[config.mk]
export PLATFORM = asap7
export DESIGN_NAME = vit_frame_sched
export DESIGN_NICKNAME = d
export VERILOG_FILES = /design/src/rtl/vit_pkg.sv /design/src/rtl/vit_frame_sched.sv
export SDC_FILE = /design/constraint.sdc
export NUM_CORES = 1
export LEC_CHECK = 0
export BUFFER_PORTS_ARGS = -buffer_cell BUFx2_ASAP7_75t_R
export CAP_MARGIN = 15
export CORE_MARGIN = 1.2
export CORE_UTILIZATION = 40
export CORNER = BC
export DETAILED_ROUTE_END_ITERATION = 12
export SLEW_MARGIN = 20
export SYNTH_ARGS = -nofsm -noshare
export SYNTH_HDL_FRONTEND = slang
export SYNTH_SLANG_ARGS = --single-unit
[constraint.sdc]
# times in ps, capacitances in fF
create_clock -name clk -period 210 [get_ports clk]
set_input_delay 21 -clock clk [delete_from_list [all_inputs] [get_ports clk]]
set_output_delay 21 -clock clk [all_outputs]
set_load 1 [all_outputs]
[src/rtl/vit_pkg.sv]
// Shared types and helpers for the Viterbi decoder frame scheduler.
package vit_pkg;

    localparam int N_STEPS_DEF = 8;
    localparam int SYM_W_DEF   = 2;
    localparam int MAX_IN_W    = 256;
    localparam int MAX_SYM_W   = 8;

    typedef enum logic [2:0] {
        IDLE = 3'd0,
        BM   = 3'd1,
        ACS  = 3'd2,
        WR   = 3'd3,
        TB   = 3'd4,
        OUT  = 3'd5
    } state_t;

    // Step k symbol is taken MSB-first: frame[in_w-1-sym_w*k -: sym_w].
    function automatic logic [MAX_SYM_W-1:0] sym_slice(input logic [MAX_IN_W-1:0] frame,
                                                       input int in_w,
                                                       input int sym_w,
                                                       input int k);
        logic [MAX_IN_W-1:0]  shifted;
        logic [MAX_SYM_W-1:0] mask;
        shifted = frame >> (in_w - sym_w * (k + 1));
        mask    = (MAX_SYM_W'(1) << sym_w) - MAX_SYM_W'(1);
        return shifted[MAX_SYM_W-1:0] & mask;
    endfunction

endpackage

[src/rtl/vit_frame_sched.sv]
// Frame-level scheduler: sequences BM/ACS/WR per trellis step, then traceback,
// and presents the decoded frame on a valid/ready output.
module vit_frame_sched
    import vit_pkg::*;
#(
    parameter int N_STEPS = N_STEPS_DEF,
    parameter int SYM_W   = SYM_W_DEF,
    localparam int IN_W   = N_STEPS * SYM_W,
    localparam int IDX_W  = $clog2(N_STEPS)
) (
    input  logic               clk,
    input  logic               rst,
    input  logic               in_valid,
    output logic               in_ready,
    input  logic [IN_W-1:0]    in_data,
    input  logic               flush,
    output logic [SYM_W-1:0]   sym,
    output logic [IDX_W-1:0]   step_idx,
    output logic               pm_clr,
    output logic               en_brch,
    output logic               en_add,
    output logic               en_mem,
    output logic               en_tbck,
    output logic [IDX_W-1:0]   tb_idx,
    input  logic               tb_bit,
    output logic               out_valid,
    input  logic               out_ready,
    output logic [N_STEPS-1:0] out_data,
    output logic               busy,
    output state_t             state_dbg
);

    // Handshakes: a transfer happens on the rising edge where valid && ready;
    // valid never waits on ready, and the sender holds its data until the transfer.

    localparam logic [IDX_W-1:0] LAST_IDX = IDX_W'(N_STEPS - 1);

    state_t           state, nxt_state;
    logic [IDX_W-1:0] cnt;
    logic [IN_W-1:0]  frame_q;
    logic             in_step;
    logic [MAX_SYM_W-1:0] sym_full;

    always_ff @(posedge clk or posedge rst) begin
        if (rst) begin
            state <= IDLE;
        end else begin
            state <= nxt_state;
        end
    end

    always_comb begin
        nxt_state = state;
        if (flush) begin
            nxt_state = IDLE;
        end else begin
            case (state)
                IDLE:    if (in_valid) nxt_state = BM;
                BM:      nxt_state = ACS;
                ACS:     nxt_state = WR;
                WR:      nxt_state = (cnt == LAST_IDX) ? TB : BM;
                TB:      nxt_state = (cnt == '0) ? OUT : TB;
                OUT:     if (out_ready) nxt_state = IDLE;
                default: nxt_state = IDLE;
            endcase
        end
    end

    always_comb begin
        in_ready  = 1'b0;
        pm_clr    = 1'b0;
        en_brch   = 1'b0;
        en_add    = 1'b0;
        en_mem    = 1'b0;
        en_tbck   = 1'b0;
        out_valid = 1'b0;
        case (state)
            IDLE:    in_ready = 1'b1;
            BM: begin
                en_brch = 1'b1;
                pm_clr  = (cnt == '0);
            end
            ACS:     en_add    = 1'b1;
            WR:      en_mem    = 1'b1;
            TB:      en_tbck   = 1'b1;
            OUT:     out_valid = 1'b1;
            default: ;
        endcase
    end

    // One counter serves both phases: it ends the forward pass at N_STEPS-1,
    // which is exactly where traceback starts counting down.
    always_ff @(posedge clk or posedge rst) begin
        if (rst) begin
            cnt      <= '0;
            frame_q  <= '0;
            out_data <= '0;
        end else if (flush) begin
            cnt <= '0;
        end else begin
            case (state)
                IDLE: begin
                    if (in_valid) begin
                        frame_q <= in_data;
                        cnt     <= '0;
                    end
                end
                WR: begin
                    if (cnt != LAST_IDX) cnt <= cnt + IDX_W'(1);
                end
                TB: begin
                    out_data[cnt] <= tb_bit;
                    if (cnt != '0) cnt <= cnt - IDX_W'(1);
                end
                default: ;
            endcase
        end
    end

    assign in_step   = (state == BM) || (state == ACS) || (state == WR);
    assign step_idx  = in_step ? cnt : '0;
    assign tb_idx    = (state == TB) ? cnt : '0;
    assign sym_full  = sym_slice(MAX_IN_W'(frame_q), IN_W, SYM_W, int'(step_idx));
    assign sym       = sym_full[SYM_W-1:0];
    assign busy      = (state != IDLE);
    assign state_dbg = state;

endmodule
==> metrics.txt, run 1 <==
# TYPE chip_impl_metric gauge
chip_impl_metric{name="die_width",unit="um"} 10.6
chip_impl_metric{name="routed_wire_length_per_instance",unit="um"} 1.62
chip_impl_metric{name="syn-cell-area",unit="sq um"} 26.9
chip_impl_metric{name="detailedPlacementHpwl",unit="um"} 427
chip_impl_metric{name="grt_start_max_net_pins",unit=""} 33
chip_impl_metric{name="portBuffers",unit=""} 48
chip_impl_metric{name="postSynthAreaPerCell",unit="sq um"} 0.141
chip_impl_metric{name="synth_adder_area_share",unit="%"} 0
chip_impl_metric{name="timing.final.crit_share",unit="%"} 106
chip_impl_metric{name="hold_violations_final",unit=""} 0
chip_impl_metric{name="holdPathStages",unit=""} 2
chip_impl_metric{name="m4RoutedLength",unit="um"} 47
chip_impl_metric{name="tritoncts_sinks",unit=""} 30
chip_impl_info{name="cts_tree",value="done"} 1
chip_impl_metric{name="worst_hold_margin",unit="ps"} 4.73
chip_impl_metric{name="finalWeightedCongestion",unit=""} 0.567
chip_impl_metric{name="wire_length_of_the_first_global_routing_pass",unit="um"} 934
chip_impl_info{name="synth_most_common_cell",value="DFFASRHQNx1_ASAP7_75t_R"} 1
chip_impl_metric{name="maxSlewViolCount",unit=""} 0
chip_impl_metric{name="vias_per_cell",unit=""} 5.98
chip_impl_metric{name="placement_rows",unit=""} 29
chip_impl_metric{name="cts_htree_levels",unit=""} 2
chip_impl_metric{name="worstPathArrival",unit="ps"} 202
chip_impl_metric{name="post-layout-total-power",unit="mW"} 1.12
chip_impl_metric{name="detailroute.via_count",unit=""} 2148
chip_impl_metric{name="setup.reg_to_reg.worst_slack",unit="ps"} 8
chip_impl_metric{name="drtPass1Iterations",unit=""} 3
chip_impl_metric{name="power-per-cell-area",unit="nW/um^2"} 30900
chip_impl_metric{name="cts_made_buffers",unit=""} 5
chip_impl_metric{name="seqPwrFrac",unit="%"} 33.1
chip_impl_metric{name="synthDistinctLibCells",unit=""} 36
chip_impl_info{name="ys_top_cells_by_count",value="DFFASRHQNx1_ASAP7_75t_R (30), OA21x2_ASAP7_75t_R (25), NAND2x1_ASAP7_75t_R (22), INVx1_ASAP7_75t_R (16), OR3x1_ASAP7_75t_R (12)"} 1
chip_impl_metric{name="fp.dieArea",unit="sq um"} 112
chip_impl_info{name="synth_area_leader_cell",value="DFFASRHQNx1_ASAP7_75t_R"} 1
chip_impl_metric{name="power.share.combinational",unit="%"} 55.2
chip_impl_metric{name="area_delta_synth_final",unit="%"} 34.7
chip_impl_metric{name="p_leak",unit="nW"} 20.4
chip_impl_info{name="reg2reg_start",value="cnt[0]$_DFFE_PP0P_"} 1
chip_impl_metric{name="wl_m2",unit="um"} 230
chip_impl_metric{name="post_dp_cell_area",unit="sq um"} 33.3
chip_impl_metric{name="clk-insertion-delay-late",unit="ps"} 37
chip_impl_metric{name="layout_min_cycle_time",unit="ps"} 223
chip_impl_metric{name="timing.reg2reg.worst_path_depth",unit=""} 6
chip_impl_info{name="synth_top_flop_cell",value="DFFASRHQNx1_ASAP7_75t_R"} 1
chip_impl_metric{name="ir_worst_vdd",unit="mV"} 5.25
chip_impl_info{name="rr_endpoint",value="cnt[1]$_DFFE_PP0P_"} 1
chip_impl_info{name="worst_setup_path_end_kind",value="primary output"} 1
chip_impl_metric{name="switching_share",unit="%"} 37.8
chip_impl_metric{name="setup_viol_count_final",unit=""} 2
chip_impl_metric{name="post-route-drc-count",unit=""} 0
chip_impl_metric{name="xor_xnor_cell_area_share_of_the_yosys_netlist",unit="%"} 1.19
chip_impl_metric{name="die_h",unit="um"} 10.6
chip_impl_metric{name="drt-initial-drc-count",unit=""} 37
chip_impl_info{name="hold-path-endpoint",value="out_data[0]$_DFFE_PP0P_"} 1
chip_impl_info{name="largest_family_of_logic_cells_by_synthesized_area",value="simple AND/OR/NAND/NOR gates"} 1
chip_impl_metric{name="synth_sequential_area_ratio",unit="%"} 42.3
chip_impl_metric{name="wirelength",unit="um"} 581
chip_impl_metric{name="crit_fanout",unit=""} 4
chip_impl_metric{name="yosys.area_share.simple",unit="%"} 27.6
chip_impl_metric{name="synthCells",unit=""} 190
chip_impl_info{name="setup_repair_after_global_routing_missed_its_margin",value="true"} 1
chip_impl_info{name="timing.hold.worst.class",value="in -> reg"} 1
chip_impl_metric{name="nets",unit=""} 323
chip_impl_metric{name="share_clk_of_total_power",unit="%"} 11.7
chip_impl_metric{name="final.setup.tns",unit="ps"} -25.8
chip_impl_metric{name="synth.top_cell.area_share",unit="%"} 42.3
chip_impl_metric{name="placeable_core_region",unit="sq um"} 63.8
chip_impl_metric{name="synth-seq-cells",unit=""} 30
chip_impl_metric{name="synth-warning-count",unit=""} 1
chip_impl_metric{name="fin_skew",unit="ps"} 3.23
chip_impl_metric{name="number_of_global_route_vias_before_repair",unit=""} 1988
chip_impl_info{name="type_of_element_launching_the_critical_path",value="register"} 1
chip_impl_metric{name="globalRoute.totalOverflow",unit=""} 0
chip_impl_metric{name="cts.path.max_buffers",unit=""} 2
chip_impl_metric{name="antenna_nets_post_route",unit=""} 0
chip_impl_metric{name="ys_async_sr_fraction",unit="%"} 100
chip_impl_metric{name="tightest_slew",unit="ps"} 68.4
chip_impl_metric{name="timing.slew.headroom",unit="%"} 78.6
chip_impl_metric{name="maxCapViolCount",unit=""} 0
chip_impl_metric{name="clk_pin_slew_worst_paths",unit="ps"} 20
chip_impl_metric{name="post_route_cells_drive_above_1_share",unit="%"} 50.2
chip_impl_metric{name="m3WireLength",unit="um"} 269
chip_impl_metric{name="synth-compound-area-share",unit="%"} 20.9
chip_impl_metric{name="io_pins",unit=""} 49
chip_impl_metric{name="clock.fmax",unit="MHz"} 4480
chip_impl_info{name="worst_setup_path_class",value="reg -> out"} 1
chip_impl_metric{name="antenna-diode-count",unit=""} 0
chip_impl_info{name="hold_start",value="tb_bit"} 1
chip_impl_metric{name="final_area",unit="sq um"} 36.2
chip_impl_metric{name="power.switching",unit="uW"} 424
chip_impl_metric{name="critical_path_rt",unit="ps"} 189
chip_impl_info{name="root_buffer",value="BUFx2_ASAP7_75t_R"} 1
chip_impl_metric{name="setup_slack",unit="ps"} -13.0
chip_impl_info{name="violations",value="setup timing"} 1
chip_impl_metric{name="p_int",unit="uW"} 696
chip_impl_info{name="ys_top_cells_by_area",value="DFFASRHQNx1_ASAP7_75t_R (42%), OA21x2_ASAP7_75t_R (9.5%), NAND2x1_ASAP7_75t_R (7.2%), OR3x1_ASAP7_75t_R (3.9%), NOR2x1_ASAP7_75t_R (3.6%)"} 1
chip_impl_metric{name="starting_utilization_of_the_core_area",unit="%"} 42.1
chip_impl_metric{name="grt_use_total",unit="%"} 6.54
chip_impl_info{name="run_status",value="finished with violations"} 1
how the worst max path moves through the flow:
stage,start,to,slack (ps),depth (start not counted)
2_1_floorplan,state_dbg[2]$_DFFE_PP0P_,cnt[1]$_DFFE_PP0P_,24,6
3_3_place_gp,cnt[0]$_DFFE_PP0P_,sym[0],16,6
3_5_place_dp,cnt[0]$_DFFE_PP0P_,cnt[1]$_DFFE_PP0P_,15,5
4_1_cts,state_dbg[1]$_DFFE_PP0P_,sym[0],-14,7
5_1_grt,state_dbg[1]$_DFFE_PP0P_,sym[0],-21,7
6_report,state_dbg[1]$_DFFE_PP0P_,sym[0],-13,7
power groups by stage:
stage	registers (mW)	logic, mW	clock network (mW)
2_1_floorplan	0.376	0.430	0
3_3_place_gp	0.380	0.552	0
3_5_place_dp	0.378	0.553	0
4_1_cts	0.370	0.615	0.134
5_1_grt	0.375	0.646	0.140
6_report	0.370	0.618	0.131
critical path, stage by stage (launching register included):
cell	delay (ps)
DFFASRHQNx1_ASAP7_75t_R	49
AND2x4_ASAP7_75t_R	21
OR3x1_ASAP7_75t_R	26
INVx2_ASAP7_75t_R	11
AO221x1_ASAP7_75t_R	18
AND3x1_ASAP7_75t_R	19
NOR2x1_ASAP7_75t_R	8
BUFx3_ASAP7_75t_R	13
cell usage in the layout, fill, tap and decap left out, types with 2 or more instances in the layout:
| cell type | count |
|---|---|
| AND2x2_ASAP7_75t_R | 3 |
| AND3x1_ASAP7_75t_R | 7 |
| AND3x4_ASAP7_75t_R | 2 |
| AND4x1_ASAP7_75t_R | 3 |
| AO21x1_ASAP7_75t_R | 6 |
| AO221x1_ASAP7_75t_R | 4 |
| AOI22x1_ASAP7_75t_R | 2 |
| BUFx2_ASAP7_75t_R | 67 |
| BUFx3_ASAP7_75t_R | 20 |
| BUFx6f_ASAP7_75t_R | 2 |
| DFFASRHQNx1_ASAP7_75t_R | 30 |
| INVx1_ASAP7_75t_R | 14 |
| INVx2_ASAP7_75t_R | 7 |
| INVx3_ASAP7_75t_R | 2 |
| NAND2x1_ASAP7_75t_R | 21 |
| NAND2x2_ASAP7_75t_R | 5 |
| NOR2x1_ASAP7_75t_R | 11 |
| OA211x2_ASAP7_75t_R | 2 |
| OA21x2_ASAP7_75t_R | 25 |
| OAI21x1_ASAP7_75t_R | 5 |
| OR2x2_ASAP7_75t_R | 3 |
| OR2x4_ASAP7_75t_R | 2 |
| OR3x1_ASAP7_75t_R | 12 |
| OR4x1_ASAP7_75t_R | 2 |
| TIEHIx1_ASAP7_75t_R | 30 |
| XNOR2x2_ASAP7_75t_R | 2 |
sequential cells by signal, summed over array words and instances (netlist names):
register,flops
cnt,3
out_data,8
frame_q,16
state_dbg,3
area by class of cell:
| class | count | area, sq um |
|---|---|---|
| tap | 58 | 1.69 |
| timing repair buffer | 85 | 6.68 |
| clock buffer | 6 | 0.539 |
| sequential | 30 | 11.4 |
| fill | 368 | 27.7 |
| multi-input combinational | 127 | 13.4 |
| clock inverter | 1 | 0.0729 |
| inverter | 22 | 1.09 |
| tie | 30 | 1.31 |
cell families after synthesis:
logic type,Yosys count
AND/OR/NAND/NOR,76
XOR/XNOR,2
other,1
buffers and inverters,32
AO/OA/AOI/OAI,49
flip-flops,30
per-stage QoR:
stage,std cells,utilization (%),setup slack [ps]
floorplan,219,-,23.9
detailed placement,326,52.2,15.1
global route,359,56.7,-21.0
CTS,358,56.5,-13.8
global placement,326,52.2,15.6
finish,359,56.7,-13.0
per-layer routing:
layer	GRT usage (%)	share of wire (%)	vias up
M4	2.63	8.1	42
M3	11.9	46	106
M1	-	-	834
M5	2.66	5.9	0
M6	0	0	0
M2	15.0	40	1166
M7	0	0	-
timing repair:
item	4_1_cts	5_1_grt
setup buffers	9	1
resized for setup	4	3
setup endpoints to repair	2	3
hold buffers	16	0
hold endpoints to repair	16	0
pin swaps	6	0
(Power assumes the default switching activity.)
==> run 2, diff against run 1 <==
--- a/config.mk
+++ b/config.mk
@@ -7,7 +7,6 @@
 export LEC_CHECK = 0
 export BUFFER_PORTS_ARGS = -buffer_cell BUFx2_ASAP7_75t_R
 export CAP_MARGIN = 15
-export CORE_MARGIN = 1.2
 export CORE_UTILIZATION = 40
 export CORNER = BC
 export DETAILED_ROUTE_END_ITERATION = 12
==> constraint.sdc (replaced) <==
# times in ps, capacitances in fF
create_clock -name clk -period 270 [get_ports clk]
set_input_delay 27 -clock clk [delete_from_list [all_inputs] [get_ports clk]]
set_output_delay 27 -clock clk [all_outputs]
set_load 1 [all_outputs]
==> metrics.txt, run 2 (synthesis gave the netlist of run 1 again) <==
# TYPE chip_impl_metric gauge
chip_impl_metric{name="placeable_core_region",unit="sq um"} 66.0
chip_impl_metric{name="placement_rows",unit=""} 30
chip_impl_metric{name="clk_pin_slew_worst_paths",unit="ps"} 21
chip_impl_metric{name="grt_use_total",unit="%"} 6.64
chip_impl_metric{name="post_route_cells_drive_above_1_share",unit="%"} 46.9
chip_impl_metric{name="cts_made_buffers",unit=""} 5
chip_impl_metric{name="ff_latch_area",unit="sq um"} 11.4
chip_impl_metric{name="fin_util",unit="%"} 53.0
chip_impl_metric{name="final_area",unit="sq um"} 35.0
chip_impl_metric{name="holdPathStages",unit=""} 2
chip_impl_metric{name="post-route-drc-count",unit=""} 0
chip_impl_metric{name="post_dp_cell_area",unit="sq um"} 32.6
chip_impl_metric{name="grt_start_max_net_pins",unit=""} 33
chip_impl_metric{name="globalRoute.totalOverflow",unit=""} 0
chip_impl_info{name="worst_setup_path_class",value="reg -> out"} 1
chip_impl_metric{name="wl_m2",unit="um"} 199
chip_impl_metric{name="worst-path-stages",unit=""} 7
chip_impl_metric{name="hold_violations_final",unit=""} 0
chip_impl_info{name="crit_family",value="simple AND/OR/NAND/NOR gates"} 1
chip_impl_metric{name="cts.path.max_buffers",unit=""} 2
chip_impl_info{name="crit_path_top_delay_cell",value="DFFASRHQNx1_ASAP7_75t_R"} 1
chip_impl_metric{name="delay_of_the_slowest_cell_on_the_worst_path",unit="ps"} 59
chip_impl_metric{name="die_width",unit="um"} 10.2
chip_impl_metric{name="wirelength",unit="um"} 524
chip_impl_metric{name="setup_viol_count_final",unit=""} 0
chip_impl_info{name="cts_tree",value="done"} 1
chip_impl_metric{name="drtPass1Iterations",unit=""} 4
chip_impl_info{name="root_buffer",value="BUFx2_ASAP7_75t_R"} 1
chip_impl_info{name="timing.hold.worst.class",value="in -> reg"} 1
chip_impl_metric{name="critPathBufInv",unit=""} 2
chip_impl_info{name="setup_repair_after_global_routing_missed_its_margin",value="false"} 1
chip_impl_info{name="critical_path.cell_chain",value="AND2x4 -> OR3x1 -> INVx2 -> AO221x1 -> AND3x1 -> NOR2x1 -> BUFx2"} 1
chip_impl_metric{name="starting_utilization_of_the_core_area",unit="%"} 40.7
chip_impl_metric{name="area_of_the_multi_input_gates",unit="sq um"} 13.4
chip_impl_metric{name="tightest_slew",unit="ps"} 180
chip_impl_metric{name="fp.dieArea",unit="sq um"} 104
chip_impl_metric{name="m3WireLength",unit="um"} 254
chip_impl_metric{name="wire_length_of_the_first_global_routing_pass",unit="um"} 860
chip_impl_info{name="layout.cells.most_common",value="BUFx2_ASAP7_75t_R"} 1
chip_impl_metric{name="p_leak",unit="nW"} 18.8
chip_impl_metric{name="post_cts_gate_resize_count",unit=""} 0
chip_impl_metric{name="fin_skew",unit="ps"} 2.97
chip_impl_metric{name="largest_register_ff_count",unit=""} 16
chip_impl_metric{name="tritoncts_sinks",unit=""} 30
chip_impl_metric{name="post-layout-total-power",unit="uW"} 842
chip_impl_metric{name="number_of_global_route_vias_before_repair",unit=""} 1901
chip_impl_metric{name="nets",unit=""} 309
chip_impl_metric{name="ir_worst_vdd",unit="mV"} 3.70
chip_impl_metric{name="antenna-diode-count",unit=""} 0
chip_impl_metric{name="power-per-cell-area",unit="nW/um^2"} 24100
chip_impl_metric{name="worst_hold_margin",unit="ps"} 10.4
chip_impl_info{name="reg_top3",value="frame_q x16, out_data x8"} 1
chip_impl_metric{name="m4RoutedLength",unit="um"} 42
chip_impl_metric{name="crit_fanout",unit=""} 10
chip_impl_metric{name="timing.final.crit_share",unit="%"} 95.2
chip_impl_metric{name="fillCellCount",unit=""} 379
chip_impl_metric{name="critical_path_rt",unit="ps"} 243
chip_impl_metric{name="worstPathArrival",unit="ps"} 230
chip_impl_info{name="type_of_element_launching_the_critical_path",value="register"} 1
chip_impl_metric{name="maxCapViolCount",unit=""} 0
chip_impl_metric{name="routed_wire_length_per_instance",unit="um"} 1.51
chip_impl_info{name="run_status",value="completed"} 1
chip_impl_metric{name="die_h",unit="um"} 10.2
chip_impl_metric{name="drt-initial-drc-count",unit=""} 29
chip_impl_metric{name="antenna_nets_post_route",unit=""} 0
chip_impl_metric{name="finalWeightedCongestion",unit=""} 0.511
chip_impl_metric{name="vias_per_cell",unit=""} 5.82
chip_impl_metric{name="timing.reg2reg.worst_path_depth",unit=""} 5
chip_impl_metric{name="maxSlewViolCount",unit=""} 0
chip_impl_metric{name="timing.slew.headroom",unit="%"} 43.7
chip_impl_metric{name="cts_htree_levels",unit=""} 2
chip_impl_metric{name="io_pins",unit=""} 49
chip_impl_metric{name="detailedPlacementHpwl",unit="um"} 395
chip_impl_info{name="regMostFlops",value="frame_q"} 1
chip_impl_info{name="top_library_cells_by_usage_in_the_layout_fill_and_taps_aside",value="BUFx2_ASAP7_75t_R (70), DFFASRHQNx1_ASAP7_75t_R (30), TIEHIx1_ASAP7_75t_R (30)"} 1
chip_impl_metric{name="layout_min_cycle_time",unit="ps"} 257
chip_impl_metric{name="clk-insertion-delay-late",unit="ps"} 37
chip_impl_metric{name="detailroute.via_count",unit=""} 2024
chip_impl_info{name="worst_setup_path_end_kind",value="primary output"} 1
chip_impl_metric{name="area_delta_synth_final",unit="%"} 30.2
chip_impl_metric{name="portBuffers",unit=""} 48
chip_impl_metric{name="final.setup.tns",unit="ps"} 0
chip_impl_metric{name="clock.fmax",unit="MHz"} 3890
## run 2: cell count changes in the layout (fill, tap and decap cells not counted), sizes merged
cell and delta:
BUF -12, INV -1
## run 2: layer usage
metal / global-route usage [%] / vias up / share of wire, %
M6: 0 / 0 / 0
M4: 3.15 / 31 / 8.0
M7: 0 / - / 0
M1: - / 807 / -
M2: 14.2 / 1099 / 38
M5: 2.39 / 0 / 5.2
M3: 12.9 / 87 / 48
## run 2: repair_timing
action                                  CTS  global route
hold buffers                              0            16
endpoints found under the setup margin    0             1
endpoints found under the hold margin     0            16
setup buffers                             0             4
## run 2: where the power goes
group          leakage, nW  switching [mW]  internal [mW]
clock network        0.641          0.0571         0.0709
registers             3.55          0.0492          0.242
logic                 14.6           0.204          0.218
## run 2: area by class of cell
class,instances,share of cell area (%)
Multi-Input combinational cell,127,38.2
Sequential cell,30,32.5
Clock buffer,8,2.42
Timing Repair Buffer,71,15.1
Tap cell,60,5.00
Tie cell,30,3.75
Inverter,22,3.00
## run 2: path summary, 6_finish.rpt
path	start	slack, ps	end
max in group asynchronous	rst	209	frame_q[13]$_DFFE_PP0P_
worst min-delay path	tb_bit	10	out_data[0]$_DFFE_PP0P_
worst max-delay path	state_dbg[0]$_DFFE_PP0P_	13	sym[1]
worst min register to register	frame_q[5]$_DFFE_PP0P_	48	frame_q[5]$_DFFE_PP0P_
worst max register to register	cnt[2]$_DFFE_PP0P_	56	cnt[1]$_DFFE_PP0P_
min in group asynchronous	rst	34	frame_q[9]$_DFFE_PP0P_
## run 2: through the flow
step                      setup WS (ps)  instances
final                              12.8        348
after global routing               3.31        348
after CTS                          8.30        328
after detailed placement           51.1        320
after global placement             52.9        320
after floorplan                    79.0        219
